$ cat config.mk
export PLATFORM = asap7
export DESIGN_NAME = rr_arbiter4_flat
export DESIGN_NICKNAME = d
export VERILOG_FILES = /design/src/rtl/rr_arbiter4_pkg.sv /design/src/rtl/rr_arbiter4_if.sv /design/src/rtl/rr_arbiter4_pick.sv /design/src/rtl/rr_arbiter4.sv /design/src/flat_wrapper.sv
export SDC_FILE = /design/constraint.sdc
export NUM_CORES = 1
export LEC_CHECK = 0
export ABC_AREA = 0
export BUFFER_PORTS_ARGS = -buffer_cell BUFx4_ASAP7_75t_R
export CAP_MARGIN = 20
export CORE_MARGIN = 1.5
export CORE_UTILIZATION = 53
export CORNER = TC
export DETAILED_ROUTE_END_ITERATION = 6
export HOLD_SLACK_MARGIN = 15.0
export MAX_ROUTING_LAYER = M5
export PLACE_DENSITY_LB_ADDON = 0.12
export SYNTH_ARGS = -nofsm -noshare
export SYNTH_HDL_FRONTEND = slang
export SYNTH_SLANG_ARGS = --single-unit
$ cat constraint.sdc
# times in ps, capacitances in fF
create_clock -name clk -period 290 [get_ports clk]
set_clock_uncertainty 5 [all_clocks]
set_input_delay 43.5 -clock clk [delete_from_list [all_inputs] [get_ports clk]]
set_output_delay 43.5 -clock clk [all_outputs]
set_load 5 [all_outputs]
$ cat src/rtl/rr_arbiter4_pkg.sv
// Shared types and sizes for the 4-way round-robin arbiter.
// Includes the one-hot to index helper used for owner tracking.
package rr_arbiter4_pkg;

   localparam int NREQ  = 4;
   localparam int PTR_W = 2;
   localparam int CNT_W = 8;

   typedef enum logic {
      IDLE  = 1'b0,
      GRANT = 1'b1
   } state_e;

   function automatic logic [PTR_W-1:0] onehot_to_idx(input logic [NREQ-1:0] oh);
      logic [PTR_W-1:0] idx;
      idx = '0;
      for (int i = 0; i < NREQ; i++) begin
         if (oh[i]) idx = idx | PTR_W'(i);
      end
      return idx;
   endfunction

endpackage

$ cat src/rtl/rr_arbiter4_if.sv
// Request/grant bundle between requesters and the arbiter.
// slave = arbiter side (consumes req/done, drives grant); master = requester side.
interface rr_arbiter4_if;
   import rr_arbiter4_pkg::*;

   logic [NREQ-1:0] req;
   logic            done;
   logic [NREQ-1:0] gnt;
   logic            gnt_valid;
   logic            timeout;

   modport slave  (input  req, done, output gnt, gnt_valid, timeout);
   modport master (output req, done, input  gnt, gnt_valid, timeout);

endinterface

$ cat src/rtl/rr_arbiter4_pick.sv
// Combinational round-robin pick: one-hot of first set req bit starting at ptr.
// Zero latency; pick is zero when req is zero.
module rr_pick4
   import rr_arbiter4_pkg::*;
(
   input  logic [NREQ-1:0]  req,
   input  logic [PTR_W-1:0] ptr,
   output logic [NREQ-1:0]  pick
);

   logic [2*NREQ-1:0] req_dbl;
   logic [NREQ-1:0]   req_rot;
   logic [NREQ-1:0]   pick_rot;
   logic [2*NREQ-1:0] pick_dbl;

   // Rotate so ptr lands at bit 0, isolate lowest set bit, rotate back.
   assign req_dbl  = {req, req} >> ptr;
   assign req_rot  = req_dbl[NREQ-1:0];
   assign pick_rot = req_rot & (~req_rot + NREQ'(1));
   assign pick_dbl = {pick_rot, pick_rot} << ptr;
   assign pick     = pick_dbl[2*NREQ-1:NREQ];

endmodule

$ cat src/rtl/rr_arbiter4.sv
// 4-way round-robin arbiter with hold limit; grant registered 1 cycle after req in IDLE.
// Grants drop for at least one cycle between owners; owner release by done, req drop or HOLD_MAX.
module rr_arbiter4
   import rr_arbiter4_pkg::*;
#(
   parameter int HOLD_MAX = 15
)
(
   input  logic          clk,
   input  logic          rst,
   rr_arbiter4_if.slave  arb
);

   localparam logic [CNT_W-1:0] HOLD_CNT = CNT_W'(HOLD_MAX);

   state_e            state_q, state_d;
   logic [PTR_W-1:0]  ptr_q, ptr_d;
   logic [PTR_W-1:0]  owner_q, owner_d;
   logic [CNT_W-1:0]  cnt_q, cnt_d;
   logic [NREQ-1:0]   gnt_q, gnt_d;
   logic              gnt_valid_q, gnt_valid_d;
   logic              timeout_q, timeout_d;
   logic [NREQ-1:0]   pick;

   rr_pick4 u_pick (
      .req  (arb.req),
      .ptr  (ptr_q),
      .pick (pick)
   );

   always_ff @(posedge clk or posedge rst) begin
      if (rst) begin
         state_q     <= IDLE;
         ptr_q       <= '0;
         owner_q     <= '0;
         cnt_q       <= '0;
         gnt_q       <= '0;
         gnt_valid_q <= 1'b0;
         timeout_q   <= 1'b0;
      end else begin
         state_q     <= state_d;
         ptr_q       <= ptr_d;
         owner_q     <= owner_d;
         cnt_q       <= cnt_d;
         gnt_q       <= gnt_d;
         gnt_valid_q <= gnt_valid_d;
         timeout_q   <= timeout_d;
      end
   end

   always_comb begin
      state_d     = state_q;
      ptr_d       = ptr_q;
      owner_d     = owner_q;
      cnt_d       = cnt_q;
      gnt_d       = gnt_q;
      gnt_valid_d = gnt_valid_q;
      timeout_d   = 1'b0;

      case (state_q)
         IDLE: begin
            gnt_d       = '0;
            gnt_valid_d = 1'b0;
            if (|arb.req) begin
               state_d     = GRANT;
               owner_d     = onehot_to_idx(pick);
               gnt_d       = pick;
               gnt_valid_d = 1'b1;
               cnt_d       = CNT_W'(1);
            end
         end
         GRANT: begin
            // done wins over expiry, so timeout only flags a genuinely forced release.
            if (arb.done || !arb.req[owner_q] || (cnt_q >= HOLD_CNT)) begin
               state_d     = IDLE;
               gnt_d       = '0;
               gnt_valid_d = 1'b0;
               ptr_d       = owner_q + PTR_W'(1);
               cnt_d       = '0;
               timeout_d   = !arb.done && arb.req[owner_q];
            end else begin
               cnt_d = (cnt_q == '1) ? cnt_q : cnt_q + CNT_W'(1);
            end
         end
         default: begin
            state_d     = IDLE;
            gnt_d       = '0;
            gnt_valid_d = 1'b0;
         end
      endcase
   end

   assign arb.gnt       = gnt_q;
   assign arb.gnt_valid = gnt_valid_q;
   assign arb.timeout   = timeout_q;

endmodule

$ cat src/flat_wrapper.sv
// flat-port wrapper written by rule: the top's interface ports become plain ports
module rr_arbiter4_flat import rr_arbiter4_pkg::*;
#(
   parameter int HOLD_MAX = 15
)
  (clk, rst, arb_req, arb_done, arb_gnt, arb_gnt_valid, arb_timeout);
  rr_arbiter4_if arb_i ();
  input  logic clk;
  input  logic rst;
  input wire logic [$bits(arb_i.req)-1:0] arb_req;
  input wire logic [$bits(arb_i.done)-1:0] arb_done;
  output wire logic [$bits(arb_i.gnt)-1:0] arb_gnt;
  output wire logic [$bits(arb_i.gnt_valid)-1:0] arb_gnt_valid;
  output wire logic [$bits(arb_i.timeout)-1:0] arb_timeout;
  assign arb_i.req = arb_req;
  assign arb_i.done = arb_done;
  assign arb_gnt = arb_i.gnt;
  assign arb_gnt_valid = arb_i.gnt_valid;
  assign arb_timeout = arb_i.timeout;
  rr_arbiter4 #(.HOLD_MAX(HOLD_MAX)) u_core (.clk(clk), .rst(rst), .arb(arb_i));
endmodule
# After elaboration in Yosys (flattened, before gate mapping)
# Index checks and enable logic that the tools add are counted.
[totals]
ff_bits = 19
in_bits = 7
out_inout_bits = 6
wordCells = 49
[op_classes]
n_addsub = 3
order_cmp = 2
n_eq_ne = 4
n_shift = 2
muxes = 19
bitwise = 3
reduce_logical = 9
[op_table]
columns = ["operator", "n"]
rows = [
  ["$mux W8", 3],
  ["$pmux W8 S2", 1],
  ["$add A8 B1 Y8 const B", 1],
  ["$eq A8 B8 Y1 const B", 1],
  ["$ge A8 B4 Y1 const B", 1],
  ["$mux W4", 2],
  ["$pmux W4 S2", 1],
  ["$shl A8 B2 Y8", 1],
  ["$shr A8 B2 Y4", 1],
  ["$mux W1", 7],
  ["$reduce_and A2 Y1", 3],
  ["$add A4 B1 Y4 const B", 1],
  ["$and A4 B4 Y4", 1],
  ["$mux W2", 2],
  ["$not A4 Y4", 1],
  ["$pmux W1 S2", 2],
  ["$reduce_or A4 Y1", 1],
  ["$lt A2 B3 Y1 const B", 1],
  ["$ne A3 B3 Y1 const B", 1],
  ["$add A2 B1 Y2 const B", 1],
  ["$bmux W1 S2", 1],
  ["$logic_not A1 Y1", 2],
  ["$logic_or A1 B1 Y1", 2],
  ["$ne A2 B1 Y1 const B", 1],
  ["3 further kinds", 3],
]

# Logic depth before layout (Yosys ltp)
# Gate-level depths: netlist of the first run.
[logic_depth]
depth_word = 8
mapped_depth = 6

# Modules after synthesis
# A second synthesis of the first run with hierarchy kept.
[unflattened]
cells_unflattened = 89
hier_area_um2 = 12.728
[by_module_without_submodules]
columns = ["mod", "n_inst", "cells_each", "area_each_um2", "seq_area_each_um2"]
rows = [
  ["rr_arbiter4", 1, 70, 10.804, 5.686],
  ["rr_pick4", 1, 19, 1.925, 0.000],
]

# Least setup slack after synthesis of the first run
# Ideal clock, no wire load.
[synth_timing]
path_type = "reg2reg"
start = "register u_core.owner_q[0]"
end = "register u_core.gnt_valid_q (netlist: u_core.arb.gnt_valid)"
setup_time_ps = 8.5
arrival_time_ps = 222.4
required_time_ps = 276.5
setup_slack_ps = 54.1
stages_incl_launch_ff = 6
path_buffers = 0
period_less_slack_ps = 235.9
cell_sequence = "DFFASRHQNx1 AND2x2 AO21x1 AOI22x1 OAI21x1 OA211x2"
[synth_via]
elab_chain_len = 6
[synth_lines]
columns = ["element", "line_no", "rtl"]
rows = [
  ["from (decl)", "rr_arbiter4.sv:18", "logic [PTR_W-1:0] owner_q, owner_d;"],
  ["from (signal assigned)", "rr_arbiter4.sv:43", "owner_q <= owner_d;"],
  ["$bmux W1 S2", "rr_arbiter4.sv:74", "if (arb.done || !arb.req[owner_q] || (cnt_q >= HOLD_CNT)) begin"],
  ["$mux W1 (not written as such)", "rr_arbiter4.sv:74", ""],
  ["$logic_not A1 Y1", "rr_arbiter4.sv:74", ""],
  ["$logic_or A1 B1 Y1 (2 in a row)", "rr_arbiter4.sv:74", ""],
  ["$ne A2 B2 Y1 (no source line)", "-", ""],
  ["to (signal assigned)", "rr_arbiter4.sv:46", "gnt_valid_q <= gnt_valid_d;"],
  ["to (decl)", "rr_arbiter4.sv:21", "logic gnt_valid_q, gnt_valid_d;"],
]
# Every way passes these cells. The select of a mux whose other input is x is not followed.
# A chain may end at the register's enable or synchronous reset.

# Worst setup path after layout of the first run
# Same ends and word-level chain as after synthesis.

==> metrics.md, run 1 <==
| Metric | Value |
|---|---|
| Result of the run | `completed` |
| Yosys synthesis warning count | `1` |
| Fin. max-slew vios | `0` |
| H-tree depth | `1` |
| Most instantiated cells after synthesis | `15 x DFFASRHQNx1, 15 x INVx1, 13 x AO21x1` |
| Critical Path Start | `u_core.owner_q[0]` |
| Post-layout util | `71.5%` |
| DRC | `0` |
| Worst hold slack | `28.5 ps` |
| Ratio of routed vias to standard cells | `6.09` |
| Starting utilization of the core area | `57.5%` |
| Hold Path Stages | `2` |
| Relative area change from synthesis to final layout | `24.3%` |
| Final setup fails | `0` |
| Number of global-route vias before repair | `900` |
| Number of buffers inserted for hold repair after clock tree synthesis | `0` |
| Max-slew headroom | `61.2%` |
| Power density normalized to cell area | `19900 nW/um^2` |
| Port-buffer cells | `12` |
| Largest fanout of any net on the critical path | `8` |
| Required arrival time at the worst endpoint | `322 ps` |
| Detailed Route Iter0 Violations | `30` |
| Cell area after synthesis | `13.0 um^2` |
| Launching element type of the critical path | `flip-flop` |
| Setup crit end kind | `flip-flop` |
| Routability congestion estimate | `0.558` |
| Die area | `63.2 um^2` |
| Reg-to-reg slack, setup | `33 ps` |
| Die height | `7.95 um` |
| Number of placed I/O pins | `13` |
| Wire length of the first global-routing pass | `395 um` |
| Sum Neg Setup Slack | `0 ps` |
| Number of cells upsized or downsized after cts | `0` |
| Total power of the final layout | `0.321 mW` |
| Core region area | `22.6 um^2` |
| Peak Freq | `3.89 GHz` |
| Global routing M3 resource utilization | `10.2%` |
| Class of the worst hold path | `primary input to flip-flop` |
| GR M4 Demand/Resource | `1.49%` |
| Synth Register Bits | `15` |
| Die span in x | `7.95 um` |
| Top cells by area in the synthesized netlist | `DFFASRHQNx1 44%, AO21x1 8.8%, AND2x2 5.4%` |
| Leftover overflow at the end of global routing | `0` |
| Hold violation count in the final report | `0` |
| Inserted Clock Buffers | `3` |
| Number of post-CTS setup repair buffers | `0` |
| Start point of the worst hold path | `arb_req[0]` |
| Category of the critical setup timing path | `flip-flop to flip-flop` |
| Vias | `980` |
| Worst Path Arrival | `290 ps` |
| Post-synth top area share | `43.8%` |
| Most Used Layer, Global Route | `M2` |
| Setup repair after global routing missed its margin | `false` |
| CTS tree | `done` |
| Main flop type after synthesis | `DFFASRHQNx1` |
| TritonRoute pass-1 iters | `2` |
| Ys async rst share | `100%` |
| Average footprint of a synthesized cell | `0.134 um^2` |
| Post-Synthesis Cells | `97` |
| Clock network latency to the later pin of the worst-skew pair | `42 ps` |
| Deepest clock path buffer count | `2` |
| Half-perimeter wire length after detailed placement | `189 um` |
| Share of cells above drive strength 1 | `29.1%` |
| Root buffer cell | `BUFx2` |
| Total routing usage reported by global routing | `6.41%` |
| Largest net degree at the start of global routing | `16` |
| Post-route ant nets | `0` |
| Worst Reg-to-Reg Cells | `5` |
| M2 track demand over resource in global routing | `10.8%` |
| Startpoint of the most critical register-to-register path | `u_core.owner_q[0]` |
| Post-layout net count | `135` |
| Sequential cell area fraction in the yosys report | `43.8%` |
| Final min period | `257 ps` |
| Number of different library cells in the post-synthesis netlist | `22` |
| Total clock sinks | `15` |
| Static Leakage | `10.6 nW` |
| Antenna cell count | `0` |
| Transition time at the pin with the least slew margin | `124 ps` |
| Wire length per cell | `1.46 um` |
| Overall routed net length | `235 um` |
| Final cycle utilization of the critical path | `88.7%` |
| Floorplan row count | `17` |
| Largest voltage drop on the vdd net | `6.95 mV` |
| Number of fill cells in the layout | `128` |
| Maximum Capacitance Violations | `0` |
| Clock-pin slew on the worst setup and hold paths | `25 ps` |
| Synth area leader | `DFFASRHQNx1` |
## stage by stage
step | setup WS, ps | cells | instance area (um^2)
6_report | 32.7 | 161 | 16.1
5_1_grt | 24.7 | 161 | 16.1
4_1_cts | 33.2 | 161 | 16.1
3_5_place_dp | 39.8 | 157 | 15.8
3_3_place_gp | 47.6 | 157 | 15.8
2_1_floorplan | 54.1 | 111 | 13.6
## final cells by class
type                       count  area [um^2]  share of cell area, %
clock buffer                   4        0.292                   1.81
inverter                      15        0.656                   4.07
multi-input combinational     64         6.44                   40.0
sequential                    15         5.69                   35.3
tap                           34        0.991                   6.15
tie                           15        0.656                   4.07
timing repair buffer          14         1.40                   8.68
## routing by layer
layer | vias up | wire length, um
M1 | 373 | -
M2 | 518 | 76
M3 | 75 | 119
M4 | 14 | 25
M5 | 0 | 12
M6 | 0 | 0
M7 | - | 0
## critical path: stages, from the launching register on
cell,delay [ps]
DFFASRHQNx1,74
AND2x2,30
AO21x1,24
AOI22x1,30
OAI21x1,35
OA211x2,53
## final timing paths
kind                                             end
worst max-delay path            u_core.arb.gnt_valid
worst min-delay path               u_core.arb.gnt[0]
worst max register to register  u_core.arb.gnt_valid
worst min register to register     u_core.arb.gnt[0]
max in group asynchronous            u_core.ptr_q[1]
min in group asynchronous          u_core.arb.gnt[3]
## layout by cell type, fill, tap and decap left out
master	Yosys	final
XNOR2x2	2	2
OA21x2	2	2
AOI22x1	1	1
TIEHIx1	1	15
NAND2x1	4	4
OA211x2	5	5
INVx1	15	15
OR2x2	2	2
BUFx2	2	4
OR5x1	1	1
BUFx3	0	2
AO22x1	2	2
AND4x1	1	1
OR3x1	2	2
OAI21x1	4	4
DFFASRHQNx1	15	15
BUFx4	0	12
AND2x2	8	8
AND3x1	6	6
AOI21x1	4	4
NOR2x1	5	5
NOR3x1	1	1
AO32x1	1	1
AO21x1	13	13
## sequential cells by signal, indices dropped and copies added (netlist names)
register and cells:
u_core.ptr_q 2, u_core.arb.gnt_valid 1, u_core.cnt_q 4, u_core.arb.timeout 1, u_core.state_q 1, u_core.owner_q 2
u_core.arb.gnt 4
## logic make-up (layout without fill, tap and decap cells)
| kind of cell | Yosys count | count (layout) | share of synthesized area [%] |
|---|---|---|---|
| AOI/OAI and AO/OA | 32 | 32 | 26.1 |
| xor gates and xnor gates | 2 | 2 | 2.47 |
| and+or+nand+nor | 30 | 30 | 21.1 |
| buffers and inverters | 17 | 33 | 6.18 |
| other | 1 | 15 | 0.337 |
| DFF | 15 | 15 | 43.8 |
## power breakdown
| part | internal (mW) | switching [mW] |
|---|---|---|
| Combinational | 0.0882 | 0.0915 |
| Sequential | 0.0870 | 0.0221 |
| Clock | 0.0140 | 0.0181 |
| Total | 0.189 | 0.132 |
Power figures use the tool's default switching activity.
==> run 2, diff against run 1 <==
- CORE_UTILIZATION: 53 -> 50
==> run 2 against run 1 <==
Clock-buffer cell count stayed put. Via count is 3.4% lower. Setup slack better by 2.9 ps. Sequential share of layout area is 0.13 points lower. Sequential power hardly changed. Power is 0.11% higher. Wire length is 0.43% lower. Cell area is 0.36% higher. Fmax is 1.2% higher. Critical path type unchanged. Highest routed layer unchanged. Critical path depth stayed put. Cell count is 1.2% higher. First-iteration DRC count is 60% lower.
==> metrics.md, run 2 (synthesis results as in run 1) <==
| Metric | Value |
|---|---|
| Wire length per cell | `1.44 um` |
| Largest voltage drop on the vdd net | `6.98 mV` |
| Setup slack after layout | `35.7 ps` |
| Final min period | `254 ps` |
| Overall routed net length | `234 um` |
| Antenna cell count | `0` |
| Share of cells above drive strength 1 | `29.1%` |
| Final setup fails | `0` |
| Critical Path Start | `u_core.owner_q[0]` |
| Wire length of the first global-routing pass | `392 um` |
| Slowest stage cell on the critical path | `DFFASRHQNx1` |
| Worst Reg-to-Reg Cells | `5` |
| Power density normalized to cell area | `19900 nW/um^2` |
| Ratio of routed vias to standard cells | `5.81` |
| CTS tree | `done` |
| Cell count after placement | `159` |
| Total M3 wirelength after detailed routing | `107 um` |
| H-tree depth | `1` |
| Detailed Route Iter0 Violations | `12` |
| Inserted Clock Buffers | `3` |
| List of cells traversed by the critical path | `AND2x2 -> AO21x1 -> AOI22x1 -> OAI21x1 -> OA211x2` |
| Launching element type of the critical path | `flip-flop` |
| Endpoint of the worst register-to-register path | `u_core.arb.gnt_valid` |
| Peak Freq | `3.93 GHz` |
| Total routing usage reported by global routing | `6.04%` |
| Maximum cell stage delay along the critical path | `72 ps` |
| Area of all sequential standard cells | `5.69 um^2` |
| Static Leakage | `10.6 nW` |
| Number of buffers inserted for hold repair after clock tree synthesis | `0` |
| Leading cell types in the layout, fill and taps excluded | `15 x INVx1, 15 x DFFASRHQNx1, 15 x TIEHIx1, 13 x AO21x1, 12 x BUFx4` |
| Final cycle utilization of the critical path | `87.7%` |
| Post-route cell area | `16.2 um^2` |
| Die span in x | `8.09 um` |
| Setup crit end kind | `flip-flop` |
| Root buffer cell | `BUFx2` |
| Max-slew headroom | `61.1%` |
| Number of post-CTS setup repair buffers | `0` |
| Result of the run | `completed` |
| Fin. max-slew vios | `0` |
| Hold violation count in the final report | `0` |
| Total clock sinks | `15` |
| Total area of multi-input combinational cells | `6.44 um^2` |
| Worst Path Arrival | `288 ps` |
| Starting utilization of the core area | `52.6%` |
| Largest fanout of any net on the critical path | `8` |
| Class of the worst hold path | `primary input to flip-flop` |
| Reg-to-reg slack, setup | `36 ps` |
| Vias | `947` |
| Port-buffer cells | `12` |
| Post-layout util | `65.6%` |
| Maximum Capacitance Violations | `0` |
| Clock-pin slew on the worst setup and hold paths | `26 ps` |
| Routability congestion estimate | `0.549` |
| Floorplan row count | `18` |
| Clock network latency to the later pin of the worst-skew pair | `43 ps` |
| Core region area | `24.7 um^2` |
| Number of cells upsized or downsized after cts | `0` |
| Number of fill cells in the layout | `154` |
| Half-perimeter wire length after detailed placement | `182 um` |
| Number of placed I/O pins | `13` |
| Deepest clock path buffer count | `2` |
| Post-route ant nets | `0` |
| Number of global-route vias before repair | `875` |
| Category of the critical setup timing path | `flip-flop to flip-flop` |
| Instance area after placement | `15.9 um^2` |
| Leftover overflow at the end of global routing | `0` |
| Relative area change from synthesis to final layout | `24.7%` |
| Startpoint of the most critical register-to-register path | `u_core.owner_q[0]` |
| Number of standard cells in the final layout excluding fillers | `163` |
| Crit path capture | `u_core.arb.gnt_valid` |
| Largest net degree at the start of global routing | `16` |
| M4 Routed Length | `21 um` |
| Post-layout net count | `135` |
| Die area | `65.5 um^2` |
| Transition time at the pin with the least slew margin | `124 ps` |
| Sum Neg Setup Slack | `0 ps` |
| TritonRoute pass-1 iters | `2` |
| DRC | `0` |
| Setup slack after placement | `41.7 ps` |
| Setup repair after global routing missed its margin | `false` |
| Die height | `8.09 um` |
| Wire length on M2 | `87 um` |
| Required arrival time at the worst endpoint | `323 ps` |
-- run 2: cell counts in the layout (fill, tap and decap cells not counted) --
No cell type changed its count.
-- run 2: worst min-delay path by stage --
| stage | startpoint | end | depth (start not counted) |
|---|---|---|---|
| final | arb_req[0] | u_core.arb.gnt[0] | 2 |
| after floorplan | rst | u_core.arb.gnt[0] | 1 |
| after detailed placement | u_core.arb.gnt[0] | u_core.arb.gnt[0] | 2 |
| after global placement | u_core.arb.gnt[0] | u_core.arb.gnt[0] | 2 |
| after global routing | arb_req[0] | u_core.arb.gnt[0] | 2 |
| after CTS | arb_req[0] | u_core.arb.gnt[0] | 2 |
-- run 2: routing by layer --
layer / global-route usage (%) / vias up / share of wire [%]
M4: 1.35 / 14 / 9.0
M7: - / - / 0
M3: 8.39 / 58 / 46
M2: 10.3 / 502 / 37
M5: 2.81 / 0 / 7.3
M6: - / 0 / 0
M1: - / 373 / -
-- run 2: final cells by class --
| cell class | instances | area share, % |
|---|---|---|
| inverters | 15 | 4.05 |
| well taps | 36 | 6.49 |
| tie cells | 15 | 4.05 |
| multi-input cells | 64 | 39.8 |
| flip-flops and latches | 15 | 35.1 |
| repair buffers | 14 | 8.65 |
| clock buffers | 4 | 1.80 |
-- run 2: power by group --
| group | leakage (nW) | switching [mW] | total [mW] | internal (mW) |
|---|---|---|---|---|
| logic | 7.89 | 0.0911 | 0.179 | 0.0882 |
| registers | 2.44 | 0.0219 | 0.109 | 0.0870 |
| clock network | 0.273 | 0.0191 | 0.0332 | 0.0140 |
| total | 10.6 | 0.132 | 0.321 | 0.189 |
-- run 2: worst max-delay path: cells and delay by family (launching register included) --
family | cells | cell delay, ps
AOI/OAI and AO/OA | 4 | 142
DFF | 1 | 72
and+or+nand+nor | 1 | 29
-- run 2: per-stage QoR --
step / hold WS, ps / power (mW)
floorplan: 48.0 / 0.255
global placement: 63.1 / 0.288
detailed placement: 62.9 / 0.291
CTS: 25.6 / 0.323
global route: 22.7 / 0.335
finish: 26.5 / 0.321
==> run 3, diff against run 2 <==
- ABC_AREA: 0 -> unset
- CORE_ASPECT_RATIO: unset -> 1.2
==> run 3 against run 2 <==
Clock power rose by 36%. Via count up 0.11%. Sequential power about the same. Highest routed layer unchanged.
==> metrics.md, run 3 (synthesis results as in run 1) <==
| Metric | Value |
|---|---|
| Result of the run | `completed` |
| Category of the critical setup timing path | `flip-flop to flip-flop` |
| CTS tree | `done` |
| Max-slew headroom | `59.8%` |
| Worst Path Arrival | `290 ps` |
| Ratio of routed vias to standard cells | `5.68` |
| Final cycle utilization of the critical path | `86.8%` |
| Deepest clock path buffer count | `2` |
| Die span in x | `7.65 um` |
| Family with the most delay on the worst path | `compound AO/OA/AOI/OAI gates` |
| Maximum Capacitance Violations | `0` |
| Peak Freq | `3.97 GHz` |
| List of cells traversed by the critical path | `AND2x2 -> AO21x1 -> AOI22x1 -> OAI21x1 -> OA211x2` |
| Total routing usage reported by global routing | `6.19%` |
| Final min period | `252 ps` |
| Relative area change from synthesis to final layout | `26.6%` |
| Detailed Route Iter0 Violations | `30` |
| Largest fanout of any net on the critical path | `8` |
| Transition time at the pin with the least slew margin | `129 ps` |
| Clock network latency to the later pin of the worst-skew pair | `44 ps` |
| Startpoint of the most critical register-to-register path | `u_core.owner_q[0]` |
| Leading cell types in the layout, fill and taps excluded | `15 x INVx1, 15 x DFFASRHQNx1, 15 x TIEHIx1, 13 x AO21x1, 12 x BUFx4` |
| Setup repair after global routing missed its margin | `false` |
| Floorplan row count | `20` |
| Core region area | `24.8 um^2` |
| Antenna cell count | `0` |
| H-tree depth | `1` |
| Largest net degree at the start of global routing | `16` |
| Number of cells upsized or downsized after cts | `0` |
| Post-route ant nets | `0` |
| Die height | `8.58 um` |
| Port-buffer cells | `12` |
| Final setup fails | `0` |
| Vias | `948` |
| Endpoint of the worst register-to-register path | `u_core.arb.gnt_valid` |
| Total clock sinks | `15` |
| Wire length per cell | `1.44 um` |
| Starting utilization of the core area | `52.4%` |
| Number of buffers inserted for hold repair after clock tree synthesis | `0` |
| Static Leakage | `10.8 nW` |
| Launching element type of the critical path | `flip-flop` |
| Setup crit end kind | `flip-flop` |
| Number of placed I/O pins | `13` |
| Number of post-CTS setup repair buffers | `0` |
| TritonRoute pass-1 iters | `2` |
| Die area | `65.6 um^2` |
| Half-perimeter wire length after detailed placement | `187 um` |
| Overall routed net length | `241 um` |
| Total power of the final layout | `0.334 mW` |
| Share of cells above drive strength 1 | `29.1%` |
| Power density normalized to cell area | `20300 nW/um^2` |
| Number of buffer and inverter stages on the critical path | `0` |
| Root buffer cell | `BUFx2` |
| Hold violation count in the final report | `0` |
| Maximum cell stage delay along the critical path | `73 ps` |
| Sum Neg Setup Slack | `0 ps` |
| Required arrival time at the worst endpoint | `328 ps` |
| Reg-to-reg slack, setup | `38 ps` |
| Worst Reg-to-Reg Cells | `5` |
| Number of global-route vias before repair | `915` |
| Routability congestion estimate | `0.552` |
| Inserted Clock Buffers | `3` |
| DRC | `0` |
| Slowest stage cell on the critical path | `DFFASRHQNx1` |
| Fin. max-slew vios | `0` |
| Clock-pin slew on the worst setup and hold paths | `29 ps` |
| Largest voltage drop on the vdd net | `7.83 mV` |
| Class of the worst hold path | `primary input to asynchronous set/reset pin` |
| Post-layout net count | `135` |
| Leftover overflow at the end of global routing | `0` |
| Wire length of the first global-routing pass | `405 um` |
[run 3: cell count changes in the layout (fill, tap and decap cells not counted)]
cell | previous run | this run
BUFx10 | 0 | 1
BUFx2 | 4 | 3
[run 3: worst register-to-register path: stages, from the launching register on]
cell and delay [ps]:
DFFASRHQNx1 73, AND2x2 29, AO21x1 24, AOI22x1 31
OAI21x1 35, OA211x2 54
[run 3: area by class of cell]
type	count	area, um^2
clock buffers	4	0.423
fillers	143	8.35
inverters	15	0.656
multi-input cells	64	6.44
flip-flops and latches	15	5.69
well taps	40	1.17
tie cells	15	0.656
repair buffers	14	1.40
[run 3: stage by stage]
step / std cells / util (%) / hold slack, ps / setup slack (ps) / cell area, um^2
6_report: 167 / 66.3 / 25.3 / 38.3 / 16.4
5_1_grt: 167 / 66.3 / 25.4 / 31.0 / 16.4
4_1_cts: 167 / 66.3 / 26.7 / 38.1 / 16.4
3_5_place_dp: 163 / 64.6 / 64.4 / 41.1 / 16.0
3_3_place_gp: 163 / 64.6 / 64.4 / 45.7 / 16.0
2_1_floorplan: 111 / - / 48.0 / 54.1 / 13.6
[run 3: worst max-delay path by stage]
stage | startpoint | end | slack (ps) | depth (start not counted)
2_1_floorplan | u_core.owner_q[0] | u_core.arb.gnt_valid | 54 | 5
4_1_cts | u_core.owner_q[0] | u_core.arb.gnt_valid | 38 | 5
5_1_grt | u_core.owner_q[0] | u_core.arb.gnt_valid | 31 | 5
3_3_place_gp | u_core.owner_q[0] | u_core.arb.gnt_valid | 46 | 5
3_5_place_dp | u_core.owner_q[0] | u_core.arb.gnt_valid | 41 | 5
6_report | u_core.owner_q[0] | u_core.arb.gnt_valid | 38 | 5
[run 3: per-layer routing]
layer  share of wire (%)  track usage [%]  wire (um)  vias up
M7                     0                -          0        -
M6                     0                -          0        0
M5                   5.4             2.52         13        0
M4                   6.6             1.52         16       11
M3                    52             9.66        125       48
M2                    36             9.45         86      516
M1                     -                -          -      373
[run 3: report_power, final]
| part | internal (mW) | switching [mW] |
|---|---|---|
| Sequential | 0.0869 | 0.0221 |
| Combinational | 0.0882 | 0.0918 |
| Clock | 0.0250 | 0.0201 |
| Total | 0.200 | 0.134 |
